==> config.mk <==
export PLATFORM = asap7
export DESIGN_NAME = alien_rocket_scheduler_flat
export DESIGN_NICKNAME = d
export VERILOG_FILES = /design/src/rtl/alien_rocket_scheduler_if.sv /design/src/rtl/alien_rocket_scheduler.sv /design/src/flat_wrapper.sv
export SDC_FILE = /design/constraint.sdc
export NUM_CORES = 1
export LEC_CHECK = 0
export BUFFER_PORTS_ARGS = -buffer_cell BUFx4_ASAP7_75t_R
export CORE_MARGIN = 1.5
export CORE_UTILIZATION = 35
export CORNER = WC
export DETAILED_ROUTE_END_ITERATION = 16
export PLACE_DENSITY = 0.68
export SYNTH_ARGS = -nofsm -noshare
export SYNTH_HDL_FRONTEND = slang
export SYNTH_SLANG_ARGS = --single-unit
==> constraint.sdc <==
# times in ps, capacitances in fF
create_clock -name clk -period 390 [get_ports clk]
set_input_delay 78 -clock clk [delete_from_list [all_inputs] [get_ports clk]]
set_output_delay 78 -clock clk [all_outputs]
set_load 2 [all_outputs]
==> src/rtl/alien_rocket_scheduler_if.sv <==
// rtl/alien_rocket_scheduler_if.sv - column query and rocket launch bus
interface alien_rocket_scheduler_if;
  // Column query handshake with the alien matrix
  logic               queryReq;
  logic [2:0]         queryCol;
  logic               queryAck;
  logic               queryFound;
  logic signed [10:0] alienTLX;
  logic signed [10:0] alienTLY;
  // Rocket load towards the rocket slots
  logic               launch;
  logic [1:0]         launchSlot;
  logic signed [10:0] initialX;
  logic signed [10:0] initialY;
  logic signed [8:0]  initialSpeed;

  modport master (
    output queryReq, queryCol, launch, launchSlot, initialX, initialY, initialSpeed,
    input  queryAck, queryFound, alienTLX, alienTLY
  );

  modport slave (
    input  queryReq, queryCol, launch, launchSlot, initialX, initialY, initialSpeed,
    output queryAck, queryFound, alienTLX, alienTLY
  );
endinterface

==> src/rtl/alien_rocket_scheduler.sv <==
// rtl/alien_rocket_scheduler.sv - picks a random alien column and launches rockets into free slots
module alien_rocket_scheduler #(
  parameter int NUM_SLOTS        = 4,
  parameter int NUM_COLS         = 8,
  parameter int FIRE_INTERVAL    = 30,
  parameter int ALIEN_FIRE_SPEED = 96,
  parameter int ALIEN_WIDTH      = 32,
  parameter int ALIEN_HEIGHT     = 32
) (
  input  logic                     clk,
  input  logic                     reset,
  input  logic                     startOfFrame,
  input  logic                     enable,
  input  logic [NUM_SLOTS-1:0]     collision,
  input  logic [NUM_SLOTS-1:0]     offScreen,
  output logic [NUM_SLOTS-1:0]     isActiveAliens,
  alien_rocket_scheduler_if.master bus
);

  localparam int CNT_W   = (FIRE_INTERVAL > 1) ? $clog2(FIRE_INTERVAL) : 1;
  localparam int RETRY_W = (NUM_COLS > 1) ? $clog2(NUM_COLS) : 1;
  localparam logic [CNT_W-1:0]   CNT_RELOAD = CNT_W'(FIRE_INTERVAL - 1);
  localparam logic [RETRY_W-1:0] RETRY_LAST = RETRY_W'(NUM_COLS - 1);
  localparam logic [2:0]         COL_LAST   = 3'(NUM_COLS - 1);

  typedef enum logic [1:0] {IDLE, QUERY, LAUNCH} state_t;

  state_t               state, state_n;
  logic [CNT_W-1:0]     frame_cnt, frame_cnt_n;
  logic [7:0]           lfsr;
  logic [2:0]           col, col_n;
  logic [RETRY_W-1:0]   retry, retry_n;
  logic [NUM_SLOTS-1:0] active;
  logic [NUM_SLOTS-1:0] free;
  logic                 any_free;
  logic [1:0]           free_idx;
  logic                 capture;
  logic                 query_req;
  logic                 launch_pulse;
  logic signed [10:0]   init_x, init_y;
  logic signed [8:0]    init_speed;

  // Free slots come from the registered flags, so a slot released this cycle is only seen next cycle
  always_comb begin
    free     = ~active;
    any_free = |free;
    free_idx = 2'd0;
    for (int i = NUM_SLOTS - 1; i >= 0; i--) begin
      if (free[i]) free_idx = 2'(i);
    end
  end

  // Next-state, frame countdown, column walk and output decode
  always_comb begin
    state_n      = state;
    frame_cnt_n  = frame_cnt;
    col_n        = col;
    retry_n      = retry;
    capture      = 1'b0;
    query_req    = 1'b0;
    launch_pulse = 1'b0;
    case (state)
      IDLE: begin
        if (startOfFrame && enable) begin
          if (frame_cnt == '0) begin
            frame_cnt_n = CNT_RELOAD;
            if (any_free) begin
              state_n = QUERY;
              col_n   = lfsr[2:0];
              retry_n = '0;
            end
          end else begin
            frame_cnt_n = frame_cnt - 1'b1;
          end
        end
      end
      QUERY: begin
        query_req = 1'b1;
        if (!enable) begin
          state_n = IDLE;
        end else if (bus.queryAck) begin
          if (bus.queryFound) begin
            capture = 1'b1;
            state_n = LAUNCH;
          end else begin
            col_n   = (col == COL_LAST) ? 3'd0 : col + 3'd1;
            retry_n = retry + 1'b1;
            if (retry == RETRY_LAST) state_n = IDLE;
          end
        end
      end
      LAUNCH: begin
        state_n      = IDLE;
        launch_pulse = enable && any_free;
      end
      default: state_n = IDLE;
    endcase
  end

  // State, counters and random source
  always_ff @(posedge clk or posedge reset) begin
    if (reset) begin
      state     <= IDLE;
      frame_cnt <= CNT_RELOAD;
      lfsr      <= 8'hA5;
      col       <= 3'd0;
      retry     <= '0;
    end else begin
      state     <= state_n;
      frame_cnt <= frame_cnt_n;
      lfsr      <= {lfsr[6:0], lfsr[7] ^ lfsr[5] ^ lfsr[4] ^ lfsr[3]};
      col       <= col_n;
      retry     <= retry_n;
    end
  end

  // Rocket start values are latched on the found answer and held until the next one
  always_ff @(posedge clk or posedge reset) begin
    if (reset) begin
      init_x     <= '0;
      init_y     <= '0;
      init_speed <= '0;
    end else if (capture) begin
      init_x     <= bus.alienTLX + 11'(ALIEN_WIDTH / 2);
      init_y     <= bus.alienTLY + 11'(ALIEN_HEIGHT);
      init_speed <= 9'(ALIEN_FIRE_SPEED);
    end
  end

  // Slot flags: hits and exits clear, a launch sets the chosen slot
  always_ff @(posedge clk or posedge reset) begin
    if (reset) begin
      active <= '0;
    end else begin
      active <= (active & ~(collision | offScreen))
              | (launch_pulse ? (NUM_SLOTS'(1) << free_idx) : '0);
    end
  end

  assign bus.queryReq     = query_req;
  assign bus.queryCol     = col;
  assign bus.launch       = launch_pulse;
  assign bus.launchSlot   = free_idx;
  assign bus.initialX     = init_x;
  assign bus.initialY     = init_y;
  assign bus.initialSpeed = init_speed;
  assign isActiveAliens   = active;

endmodule

==> src/flat_wrapper.sv <==
// flat-port wrapper written by rule: the top's interface ports become plain ports
module alien_rocket_scheduler_flat 
#(
  parameter int NUM_SLOTS        = 4,
  parameter int NUM_COLS         = 8,
  parameter int FIRE_INTERVAL    = 30,
  parameter int ALIEN_FIRE_SPEED = 96,
  parameter int ALIEN_WIDTH      = 32,
  parameter int ALIEN_HEIGHT     = 32
)
  (clk, reset, startOfFrame, enable, collision, offScreen, isActiveAliens, bus_queryReq, bus_queryCol, bus_launch, bus_launchSlot, bus_initialX, bus_initialY, bus_initialSpeed, bus_queryAck, bus_queryFound, bus_alienTLX, bus_alienTLY);
  alien_rocket_scheduler_if bus_i ();
  input  logic clk;
  input  logic reset;
  input  logic startOfFrame;
  input  logic enable;
  input  logic [NUM_SLOTS-1:0] collision;
  input  logic [NUM_SLOTS-1:0] offScreen;
  output logic [NUM_SLOTS-1:0] isActiveAliens;
  output wire logic [$bits(bus_i.queryReq)-1:0] bus_queryReq;
  output wire logic [$bits(bus_i.queryCol)-1:0] bus_queryCol;
  output wire logic [$bits(bus_i.launch)-1:0] bus_launch;
  output wire logic [$bits(bus_i.launchSlot)-1:0] bus_launchSlot;
  output wire logic [$bits(bus_i.initialX)-1:0] bus_initialX;
  output wire logic [$bits(bus_i.initialY)-1:0] bus_initialY;
  output wire logic [$bits(bus_i.initialSpeed)-1:0] bus_initialSpeed;
  input wire logic [$bits(bus_i.queryAck)-1:0] bus_queryAck;
  input wire logic [$bits(bus_i.queryFound)-1:0] bus_queryFound;
  input wire logic [$bits(bus_i.alienTLX)-1:0] bus_alienTLX;
  input wire logic [$bits(bus_i.alienTLY)-1:0] bus_alienTLY;
  assign bus_queryReq = bus_i.queryReq;
  assign bus_queryCol = bus_i.queryCol;
  assign bus_launch = bus_i.launch;
  assign bus_launchSlot = bus_i.launchSlot;
  assign bus_initialX = bus_i.initialX;
  assign bus_initialY = bus_i.initialY;
  assign bus_initialSpeed = bus_i.initialSpeed;
  assign bus_i.queryAck = bus_queryAck;
  assign bus_i.queryFound = bus_queryFound;
  assign bus_i.alienTLX = bus_alienTLX;
  assign bus_i.alienTLY = bus_alienTLY;
  alien_rocket_scheduler #(.NUM_SLOTS(NUM_SLOTS), .NUM_COLS(NUM_COLS), .FIRE_INTERVAL(FIRE_INTERVAL), .ALIEN_FIRE_SPEED(ALIEN_FIRE_SPEED), .ALIEN_WIDTH(ALIEN_WIDTH), .ALIEN_HEIGHT(ALIEN_HEIGHT)) u_core (.clk(clk), .reset(reset), .startOfFrame(startOfFrame), .enable(enable), .collision(collision), .offScreen(offScreen), .isActiveAliens(isActiveAliens), .bus(bus_i));
endmodule
==> asap7_excerpts/config.mk <==
# Some lines of asap7/config.mk
# The design's config.mk overrides what is set with ?=.
export DONT_USE_CELLS          = *x1p*_ASAP7* *xp*_ASAP7*
export DONT_USE_CELLS          += SDF* ICG*
export IO_PLACER_H             ?= M4
export IO_PLACER_V             ?= M5
export MIN_ROUTING_LAYER       ?= M2
export MIN_CLK_ROUTING_LAYER   ?= M4
export MAX_ROUTING_LAYER       ?= M7
==> asap7_excerpts/tech.lef <==
# Some lines of asap7/lef/asap7_tech_1x_201209.lef
LAYER M1
  TYPE ROUTING ;
  DIRECTION VERTICAL ;
  PITCH 0.036 ;
  WIDTH 0.018 ;
END M1
LAYER M2
  TYPE ROUTING ;
  DIRECTION HORIZONTAL ;
  WIDTH 0.018 ;
  PITCH 0.045 0.036 ;
END M2
LAYER M3
  TYPE ROUTING ;
  DIRECTION VERTICAL ;
  PITCH 0.036 ;
  WIDTH 0.018 ;
END M3
LAYER M4
  TYPE ROUTING ;
  DIRECTION HORIZONTAL ;
  PITCH 0.048 ;
  WIDTH 0.024 ;
END M4
LAYER M5
  TYPE ROUTING ;
  DIRECTION VERTICAL ;
  PITCH 0.048 ;
  WIDTH 0.024 ;
END M5
LAYER M6
  TYPE ROUTING ;
  DIRECTION HORIZONTAL ;
  PITCH 0.064 ;
  WIDTH 0.032 ;
END M6
LAYER M7
  TYPE ROUTING ;
  DIRECTION VERTICAL ;
  PITCH 0.064 ;
  WIDTH 0.032 ;
  TYPE ROUTING ;
  DIRECTION VERTICAL ;
END M7
# Some lines of asap7/lef/asap7sc7p5t_28_R_1x_220121a.lef
SITE asap7sc7p5t
  CLASS CORE ;
  SIZE 0.054 BY 0.270 ;
END asap7sc7p5t
==> asap7_excerpts/setRC.tcl <==
# Some lines of asap7/setRC.tcl
# Resistance in kohm and capacitance in fF, per um of wire. Final timing uses extracted values instead.
set_layer_rc -layer M2 -resistance 4.62311E-02 -capacitance 1.84542E-01
set_layer_rc -layer M3 -resistance 3.63251E-02 -capacitance 1.53955E-01
set_layer_rc -layer M4 -resistance 2.03083E-02 -capacitance 1.89434E-01
set_layer_rc -layer M5 -resistance 1.93005E-02 -capacitance 1.71593E-01
set_layer_rc -layer M6 -resistance 1.18619E-02 -capacitance 1.76146E-01
set_layer_rc -layer M7 -resistance 1.25311E-02 -capacitance 1.47030E-01
set_wire_rc -signal -resistance 3.23151E-02 -capacitance 1.73323E-01
set_wire_rc -clock -resistance 5.13971E-02 -capacitance 1.44549E-01
==> asap7_excerpts/cells.lib <==
/* An excerpt, not the whole library; the values are those that the flow read. It holds, for a
   selection of cell families, the type with the most total area after synthesis (run 1). Some cells
   of the worst setup path after layout (run 1) are included. Some of that path's arcs have their
   delay table, with only the index points near the path's slews and loads. Further tables are
   examples, with their first few index points only. Units and nominal conditions, the same in each
   file, are given once. Everything else is left out. */
/* asap7/lib/NLDM/asap7sc7p5t_INVBUF_RVT_SS_nldm_220122.lib.gz */
library (asap7sc7p5t_INVBUF_RVT_SS_nldm_211120) {
  delay_model : table_lookup;
  capacitive_load_unit (1,ff);
  leakage_power_unit : "1pW";
  time_unit : "1ps";
  voltage_unit : "1V";
  nom_temperature : 100;
  nom_voltage : 0.63;
  operating_conditions (PVT_0P63V_100C) {
    process : 1;
    temperature : 100;
    voltage : 0.63;
  }
  lu_table_template (delay_template_7x7_x1) {
    variable_1 : input_net_transition;
    variable_2 : total_output_net_capacitance;
  }
  cell (BUFx6f_ASAP7_75t_R) {
    area : 0.1458;
    pin (Y) {
      direction : output;
      function : "A";
      timing () {
        related_pin : "A";
        timing_sense : positive_unate;
        timing_type : combinational;
        cell_rise (delay_template_7x7_x1) {
          index_1 ("10, 20, 40, 80");
          index_2 ("2.88, 5.76");
          values ( \
            "22.4354, 26.2877", \
            "26.0903, 29.8465", \
            "32.6793, 36.4116", \
            "41.9632, 45.89" \
          );
        }
      }
    }
    pin (A) {
      direction : input;
      capacitance : 1.11924;
    }
  }
  cell (INVx1_ASAP7_75t_R) {
    area : 0.04374;
    leakage_power () {
      value : 707.158;
    }
    pin (Y) {
      direction : output;
      function : "!A";
    }
    pin (A) {
      direction : input;
      capacitance : 0.578766;
    }
  }
  cell (INVx2_ASAP7_75t_R) {
    area : 0.05832;
    pin (Y) {
      direction : output;
      function : "!A";
      timing () {
        related_pin : "A";
        timing_sense : negative_unate;
        timing_type : combinational;
        cell_rise (delay_template_7x7_x1) {
          index_1 ("40, 80");
          index_2 ("1.44, 2.88, 5.76");
          values ( \
            "19.1038, 26.0429, 36.1645", \
            "25.2373, 34.8508, 49.1032" \
          );
        }
      }
    }
    pin (A) {
      direction : input;
      capacitance : 1.10936;
    }
  }
}
/* asap7/lib/NLDM/asap7sc7p5t_OA_RVT_SS_nldm_211120.lib.gz */
library (asap7sc7p5t_OA_RVT_SS_nldm_211120) {
  cell (OA21x2_ASAP7_75t_R) {
    area : 0.10206;
    leakage_power () {
      value : 2495.68;
    }
    pin (Y) {
      direction : output;
      function : "(A1 * B) + (A2 * B)";
    }
    pin (A1) {
      direction : input;
      capacitance : 0.513005;
    }
    pin (A2) {
      direction : input;
      capacitance : 0.542924;
    }
    pin (B) {
      direction : input;
      capacitance : 0.531608;
    }
  }
}
/* asap7/lib/NLDM/asap7sc7p5t_SEQ_RVT_SS_nldm_220123.lib */
library (asap7sc7p5t_SEQ_RVT_SS_nldm_220123) {
  lu_table_template (delay_template_7x7) {
    variable_1 : input_net_transition;
    variable_2 : total_output_net_capacitance;
  }
  power_lut_template (passive_power_template_7x1) {
    variable_1 : input_transition_time;
  }
  cell (DFFASRHQNx1_ASAP7_75t_R) {
    area : 0.37908;
    leakage_power () {
      value : 4004.39;
    }
    pin (QN) {
      direction : output;
      function : "IQN";
      timing () {
        related_pin : "CLK";
        timing_sense : non_unate;
        timing_type : rising_edge;
        cell_fall (delay_template_7x7) {
          index_1 ("40, 80");
          index_2 ("0.72, 1.44, 2.88, 5.76");
          values ( \
            "92.7843, 102.134, 116.347, 136.878", \
            "103.8, 113.186, 127.4, 147.952" \
          );
        }
      }
    }
    pin (CLK) {
      direction : input;
      capacitance : 0.433982;
      internal_power () {
        when : "(!D * !RESETN * !SETN * !QN)";
        rise_power (passive_power_template_7x1) {
          index_1 ("5, 10");
          values ( \
            "0.212268, 0.210696" \
          );
        }
      }
    }
    pin (D) {
      direction : input;
      capacitance : 0.527811;
    }
    pin (RESETN) {
      direction : input;
      capacitance : 0.704025;
    }
    pin (SETN) {
      direction : input;
      capacitance : 1.02641;
    }
    ff (IQN,IQNN) {
      clear : "!SETN";
      clocked_on : "CLK";
      next_state : "!D";
      preset : "!RESETN";
    }
  }
}
/* asap7/lib/NLDM/asap7sc7p5t_SIMPLE_RVT_SS_nldm_211120.lib.gz */
library (asap7sc7p5t_SIMPLE_RVT_SS_nldm_211120) {
  lu_table_template (delay_template_7x7_x1) {
    variable_1 : input_net_transition;
    variable_2 : total_output_net_capacitance;
  }
  cell (AND2x2_ASAP7_75t_R) {
    area : 0.08748;
    pin (Y) {
      direction : output;
      function : "(A * B)";
      timing () {
        related_pin : "A";
        timing_sense : positive_unate;
        timing_type : combinational;
        cell_rise (delay_template_7x7_x1) {
          index_1 ("10, 20, 40");
          index_2 ("1.44, 2.88, 5.76");
          values ( \
            "29.7593, 35.4373, 45.4499", \
            "32.3821, 38.0424, 48.0519", \
            "37.2507, 42.8406, 52.8431" \
          );
        }
      }
    }
    pin (A) {
      direction : input;
      capacitance : 0.447496;
    }
    pin (B) {
      direction : input;
      capacitance : 0.490388;
    }
  }
  cell (AND3x1_ASAP7_75t_R) {
    area : 0.08748;
    pin (Y) {
      direction : output;
      function : "(A * B * C)";
      timing () {
        related_pin : "B";
        timing_sense : positive_unate;
        timing_type : combinational;
        cell_rise (delay_template_7x7_x1) {
          index_1 ("5, 10");
          index_2 ("0.72, 1.44");
          values ( \
            "33.6569, 39.564", \
            "34.9345, 40.8306" \
          );
        }
      }
    }
    pin (A) {
      direction : input;
      capacitance : 0.548668;
    }
    pin (B) {
      direction : input;
      capacitance : 0.511133;
    }
    pin (C) {
      direction : input;
      capacitance : 0.510343;
    }
  }
}
=== The excerpt's cells in the synthesized netlist (run 1) ===
{| class="wikitable"
|+ Cells by type
! cell type !! number !! area (um^2)
|-
| DFFASRHQNx1 || 48 || 18.196
|-
| OA21x2 || 27 || 2.756
|-
| INVx1 || 47 || 2.056
|-
| AND3x1 || 8 || 0.700
|-
| AND2x2 || 5 || 0.437
|-
| BUFx6f || 3 || 0.437
|-
| INVx2 || 3 || 0.175
|-
| types not in the excerpt (30) || 96 || 10.920
|-
| all cells || 237 || 35.677
|}

=== Cell delays on the worst setup path of the routed design (run 1) ===
Loads are pin plus wire capacitance. Wire resistance can move a delay away from a plain table lookup.

* Path kind: register -> output
* Clock arrival at the launching flip-flop: 87.7 ps

{| class="wikitable"
|+ Arc by arc
! cell type !! pins !! edges !! wire delay to the input (ps) !! input slew (ps) !! fanout !! load (fF) !! cell delay (ps) !! arrival at the output (ps)
|-
| DFFASRHQNx1 || CLK to QN || rise to fall || 0.0 || 75.1 || 2 || 1.88 || 116.1 || 203.8
|-
| INVx2 || A to Y || fall to rise || 0.1 || 50.3 || 2 || 1.72 || 22.1 || 226.0
|-
| BUFx6f || A to Y || rise to rise || 0.1 || 26.2 || 2 || 1.23 || 26.0 || 252.1
|-
| AND3x1 || B to Y || rise to rise || 0.1 || 9.7 || 2 || 1.13 || 38.2 || 290.3
|-
| AND2x2 || A to Y || rise to rise || 0.1 || 25.7 || 1 || 1.13 || 32.6 || 323.0
|-
| BUFx6f || A to Y || rise to rise || 0.0 || 16.2 || 1 || 2.29 || 23.9 || 346.9
|}

* Data arrival time: 347.2 ps
* Data required time: 312.0 ps
* Setup slack: -35.2 ps

==> impl_metrics.env, run 1 <==
export IMPL_clock_power_share=0.241
export IMPL_crit_top_cell="BUFx6f"
export IMPL_synth_warnings=1
export IMPL_cts_buffers=5
export IMPL_power_switching_mw=0.07668
export IMPL_die_h_um=13.10
export IMPL_fin_ws_ps=-35.15
export IMPL_avgViaCountPerCell=5.436
export IMPL_slew_headroom=0.5660
export IMPL_worstSetupPathType="reg2out"
export IMPL_synthFlopType="DFFASRHQNx1"
export IMPL_place_area_um2=46.34
export IMPL_rsz0062_at_grt="true"
export IMPL_final_util=0.5137
export IMPL_grt_pass1_vias=2451
export IMPL_routed_wirelength_um=724
export IMPL_insertion_delay_ps=88
export IMPL_wl_per_cell_um=1.570
export IMPL_max_stage_delay_ps=116
export IMPL_cts_htree_levels=2
export IMPL_yosysMostFrequentCell="DFFASRHQNx1"
export IMPL_antennaDiodeCount=0
export IMPL_ioPinCount=78
export IMPL_synth_top_area_cell="DFFASRHQNx1"
export IMPL_synth_async_reset_ratio=1.000
export IMPL_dieArea_um2=171.5
export IMPL_synth_area_leaders="DFFASRHQNx1 51%, OA21x2 7.7%, INVx1 5.8%"
export IMPL_start_kind="flop"
export IMPL_endpoint_kind="primary output"
export IMPL_nets=424
export IMPL_slew_viol_final=0
export IMPL_syn_area_per_cell_um2=0.1505
export IMPL_p_sw_frac=0.3422
export IMPL_gp_congestion=0.5296
export IMPL_maxCapViolCount=0
export IMPL_rows=36
export IMPL_period_minus_slack_ps=425.2
export IMPL_status="finished with violations"
export IMPL_leakagePower_nw=640.1
export IMPL_synth_cell_types=37
export IMPL_netlist_area_um2=35.68
export IMPL_dpl_cell_count=426
export IMPL_fmax_mhz=2352
export IMPL_numClockSinks=48
export IMPL_die_w_um=13.10
export IMPL_path_cells="INVx2 -> BUFx6f -> AND3x1 -> AND2x2 -> BUFx6f"
export IMPL_design_area_um2=50.16
export IMPL_ys_seq_area_frac=0.5100
export IMPL_finalNonFillerCells=461
export IMPL_violations="setup timing"
export IMPL_worst_slew_pin_slew_ps=138.9
export IMPL_overflow=0
export IMPL_drc_errors=0
export IMPL_drt_iter0_markers=63
export IMPL_ys_ff_latch=48
export IMPL_antenna_left=0
export IMPL_p_int_mw=0.1468
export IMPL_grt_max_degree=33
export IMPL_comb_power_share=0.299
export IMPL_p_per_area_nw_per_um2=4468
export IMPL_hold_violations=0
export IMPL_vdd_ir_drop_max_uv=1589
export IMPL_p_total_mw=0.2241
export IMPL_period_share=1.090
export IMPL_synth_common_cells="48 x DFFASRHQNx1, 47 x INVx1, 27 x OA21x2"
export IMPL_slowest_stage="DFFASRHQNx1"
export IMPL_core_um2=97.63
export IMPL_arrival_ps=347
export IMPL_vias=2506
export IMPL_syn_inst=237
export IMPL_dp_slack_ps=15.70
export IMPL_setup_viol=4
export IMPL_postCtsHoldBufs=0
export IMPL_path_max_fanout=2
export IMPL_crit_required_ps=312
export IMPL_clk_path_buf_depth=2
export IMPL_drtPass1Iterations=2
export IMPL_grt_total_usage=0.05256
export IMPL_min_path_type="in2reg"
export IMPL_synth_top_cell_area_share=0.5100
export IMPL_seqPwrFrac=0.460
export IMPL_clock_skew_ps=11.13
export IMPL_root_buffer="BUFx2"
export IMPL_drive_gt1_frac=0.4884
export IMPL_grt_pass1_wl_mm=1.153
export IMPL_clk_pin_slew_ps=75
export IMPL_cts_tree="done"
export IMPL_port_buffers=70
export IMPL_syn2layout_area_growth_pct=40.58
export IMPL_dp_hpwl_um=557.5
export IMPL_initial_core_util=0.3654
critical path, delay by kind of cell, from the launching register on:
kind	cells	cell delay (ps)
buf+inv	3	72
flops	1	116
simple gates	2	71
power by group through the flow:
| stage | Combinational (mW) | Clock [mW] | Sequential, mW |
|---|---|---|---|
| finish | 0.0669 | 0.0541 | 0.103 |
| global route | 0.0710 | 0.0583 | 0.104 |
| CTS | 0.0596 | 0.0552 | 0.104 |
| detailed placement | 0.0584 | 0 | 0.107 |
| global placement | 0.0582 | 0 | 0.107 |
| floorplan | 0.0377 | 0 | 0.106 |
metal layers:
metal | track usage | share of wire | vias to the layer above | wire length [um]
M1 | - | - | 994 | -
M2 | 0.1088 | 0.37 | 1344 | 265
M3 | 0.09959 | 0.46 | 129 | 330
M4 | 0.03443 | 0.13 | 39 | 92
M5 | 0.01673 | 0.050 | 0 | 36
M6 | 0 | 0 | 0 | 0
M7 | 0 | 0 | - | 0
worst paths after layout:
path / startpoint / end / slack (ps) / cells after the start
worst max-delay path: u_core.state[1]$_DFFE_PP0P_ / bus_launch / -35 / 5
worst min-delay path: collision[0] / u_core.isActiveAliens[0]$_DFF_PP0_ / 14 / 3
worst max register to register: u_core.state[0]$_DFFE_PP0P_ / u_core.bus.initialX[10]$_DFFE_PP0P_ / 9 / 5
worst min register to register: u_core.lfsr[1]$_DFF_PP0_ / u_core.lfsr[2]$_DFF_PP1_ / 60 / 1
max in group asynchronous: reset / u_core.bus.initialX[10]$_DFFE_PP0P_ / 223 / 3
min in group asynchronous: reset / u_core.lfsr[6]$_DFF_PP0_ / 17 / 2
through the flow:
step	hold WS, ps	setup TNS [ps]
after floorplan	67.23	0
after global placement	69.19	0
after detailed placement	71.76	0
after CTS	13.07	-100.8
after global routing	8.719	-169.5
final	14.39	-98.49
registers in the layout, indices dropped and copies added (netlist names):
signal	flops
u_core.bus.initialX	11
u_core.state	2
u_core.bus.queryCol	3
u_core.lfsr	8
u_core.bus.initialSpeed	1
u_core.retry	3
u_core.isActiveAliens	4
u_core.frame_cnt	5
u_core.bus.initialY	11
final cells by class:
class,instances,area (um^2)
repair buffers,107,10.86
fillers,515,47.47
clock buffers,5,0.3645
inverters,51,2.435
well taps,72,2.100
clock inverters,3,0.2770
flip-flops and latches,48,18.20
tie cells,55,2.406
multi-input cells,120,13.52
cell usage in the layout, fill, tap and decap left out, drive strengths merged, types with 6 or more instances in the layout:
cell type / n
TIELO: 7
OA21: 27
AO21: 6
TIEHI: 48
NAND2: 11
INV: 54
NOR2: 8
AND3: 8
OR2: 10
BUF: 112
DFFASRHQN: 48
XNOR2: 12
timing repair:
item,4_1_cts,5_1_grt
resized for setup,28,12
endpoints found under the setup margin,5,34
setup buffers,14,14
pin swaps,5,4
kinds of logic after synthesis:
logic type / count (synthesis) / synth area share
xor gates and xnor gates: 13 / 0.05844
AOI/OAI and AO/OA: 54 / 0.1680
and+or+nand+nor: 53 / 0.1492
DFF: 48 / 0.5100
other: 2 / 0.002452
buffers and inverters: 67 / 0.1120
Note: power is estimated with default switching activity, not from simulation.
==> run 2, diff against run 1 <==
--- a/config.mk
+++ b/config.mk
@@ -10,6 +10,7 @@
 export CORE_UTILIZATION = 35
 export CORNER = WC
 export DETAILED_ROUTE_END_ITERATION = 16
+export MAX_ROUTING_LAYER = M5
 export PLACE_DENSITY = 0.68
 export SYNTH_ARGS = -nofsm -noshare
 export SYNTH_HDL_FRONTEND = slang
==> run 2 against run 1 <==
  * Critical path type unchanged
  * Utilization is 0.81 points lower
  * Sequential power hardly changed
  * Global-route usage grew 1.6 points
  * Die area unchanged
  * Sequential cell count did not move
  * Worst hold slack better by 7.7 ps
  * Maximum frequency increased by 1.1%
  * Wire length increased by 0.28%
  * Largest power group unchanged
  * Critical path depth is the same
  * Clock power up 11%
  * Register-to-register slack lost 2 ps
  * Highest routed layer unchanged
  * The run still ends with setup timing unresolved
==> impl_metrics.env, run 2 (synthesis gave the netlist of run 1 again) <==
export IMPL_status="finished with violations"
export IMPL_violations="setup timing"
export IMPL_fmax_mhz=2378
export IMPL_leakagePower_nw=608.6
export IMPL_timing_rr_start="u_core.state[1]$_DFFE_PP0P_"
export IMPL_tns_ps=-69.37
export IMPL_final_cell_mix="64 x BUFx4, 48 x DFFASRHQNx1, 48 x TIEHIx1, 43 x INVx1, 27 x OA21x2"
export IMPL_cts_tree="done"
export IMPL_grt_max_degree=33
export IMPL_final_common_cell="BUFx4"
export IMPL_dp_hpwl_um=558.6
export IMPL_fin_ws_ps=-30.51
export IMPL_die_w_um=13.10
export IMPL_overflow=0
export IMPL_wl_per_cell_um=1.599
export IMPL_antennaDiodeCount=0
export IMPL_min_path_type="in2async"
export IMPL_period_share=1.078
export IMPL_nFillCells=525
export IMPL_gp_congestion=0.5826
export IMPL_wl_m3_um=338
export IMPL_m2_length_um=267
export IMPL_cts_buffers=5
export IMPL_dieArea_um2=171.5
export IMPL_arrival_ps=343
export IMPL_insertion_delay_ps=84
export IMPL_die_h_um=13.10
export IMPL_core_um2=97.63
export IMPL_initial_core_util=0.3654
export IMPL_antenna_left=0
export IMPL_drtPass1Iterations=2
export IMPL_vias=2513
export IMPL_p_total_mw=0.2261
export IMPL_setup_viol=4
export IMPL_numClockSinks=48
export IMPL_postCtsHoldBufs=0
export IMPL_final_util=0.5057
export IMPL_grt_total_usage=0.06882
export IMPL_cts_htree_levels=2
export IMPL_route_m4_wl_um=85
export IMPL_period_minus_slack_ps=420.5
export IMPL_syn2layout_area_growth_pct=38.37
export IMPL_drive_gt1_frac=0.4791
export IMPL_grt_pass1_vias=2541
export IMPL_finalNonFillerCells=454
export IMPL_endpoint_kind="primary output"
export IMPL_slew_headroom=0.5694
export IMPL_crit_required_ps=312
export IMPL_start_kind="flop"
export IMPL_grt_pass1_wl_mm=1.159
export IMPL_ioPinCount=78
export IMPL_dpl_cell_count=426
export IMPL_drc_errors=0
export IMPL_slew_viol_final=0
export IMPL_vdd_ir_drop_max_uv=1648
export IMPL_nets=417
export IMPL_clk_pin_slew_ps=68
export IMPL_rsz0062_at_grt="true"
export IMPL_design_area_um2=49.37
export IMPL_routed_wirelength_um=726
export IMPL_clock_skew_ps=9.805
export IMPL_hold_violations=0
export IMPL_path_max_fanout=2
export IMPL_port_buffers=70
export IMPL_r2r_slack_ps=7
export IMPL_root_buffer="BUFx2"
export IMPL_top_layer="M5"
export IMPL_clk_path_buf_depth=2
export IMPL_avgViaCountPerCell=5.535
export IMPL_place_area_um2=46.34
export IMPL_drt_iter0_markers=44
export IMPL_worst_r2r_cell_count=6
export IMPL_p_per_area_nw_per_um2=4579
export IMPL_worst_slew_pin_slew_ps=137.8
export IMPL_worstReg2RegEnd="u_core.bus.queryCol[2]$_DFFE_PP0P_"
export IMPL_dp_slack_ps=14.13
export IMPL_worstSetupPathType="reg2out"
export IMPL_rows=36
export IMPL_maxCapViolCount=0
export IMPL_timing_hold_ws_ps=22.06
## run 2: changes by cell type in the layout (fill, tap and decap cells not counted)
cell    before  now
BUFx4f       0    4
BUFx8        0    2
INVx5        2    1
BUFx2       25   21
INVx3        3    1
INVx2        5    7
BUFx4       63   64
BUFx6f      15    7
INVx6        1    0
## run 2: routing by layer
| metal | GRT usage | vias to the layer above |
|---|---|---|
| M2 | 0.1081 | 1355 |
| M5 | 0.01479 | 0 |
| M6 | - | 0 |
| M3 | 0.1055 | 139 |
| M7 | - | - |
| M4 | 0.03066 | 39 |
| M1 | - | 980 |
## run 2: report_power, final
group | total, mW | internal (mW) | switching, mW
Combinational | 0.0620 | 0.0351 | 0.0264
Clock | 0.0602 | 0.0248 | 0.0355
Sequential | 0.104 | 0.0941 | 0.00972
Total | 0.226 | 0.154 | 0.0716
## run 2: how the worst max path moves through the flow
stage / cells past startpoint / to / start
final: 5 / bus_launch / u_core.state[1]$_DFFE_PP0P_
after global routing: 5 / bus_launch / u_core.state[1]$_DFFE_PP0P_
after CTS: 3 / bus_launch / u_core.isActiveAliens[3]$_DFF_PP0_
after detailed placement: 5 / u_core.bus.initialY[9]$_DFFE_PP0P_ / bus_queryFound
after global placement: 5 / u_core.bus.initialY[6]$_DFFE_PP0P_ / bus_queryFound
after floorplan: 5 / u_core.bus.initialX[9]$_DFFE_PP0P_ / u_core.state[1]$_DFFE_PP0P_
## run 2: timing repair
action,CTS,global route
setup endpoints to repair,4,32
gates cloned,0,0
pin swaps,4,5
setup buffers,12,8
resized for setup,18,13
## run 2: critical path, cell delays in order (launching register included)
cell and delay (ps):
DFFASRHQNx1 114, INVx2 22, BUFx6f 26, AND3x1 38, AND2x2 33, BUFx6f 24
## run 2: final cells by class
cell class	instances	area (um^2)	area share
tap	72	2.100	0.04253
timing repair buffer	100	9.973	0.2020
tie	55	2.406	0.04873
clock buffer	7	0.7144	0.01447
clock inverter	1	0.07290	0.001477
sequential	48	18.20	0.3686
inverter	51	2.391	0.04843
multi-input combinational	120	13.52	0.2738
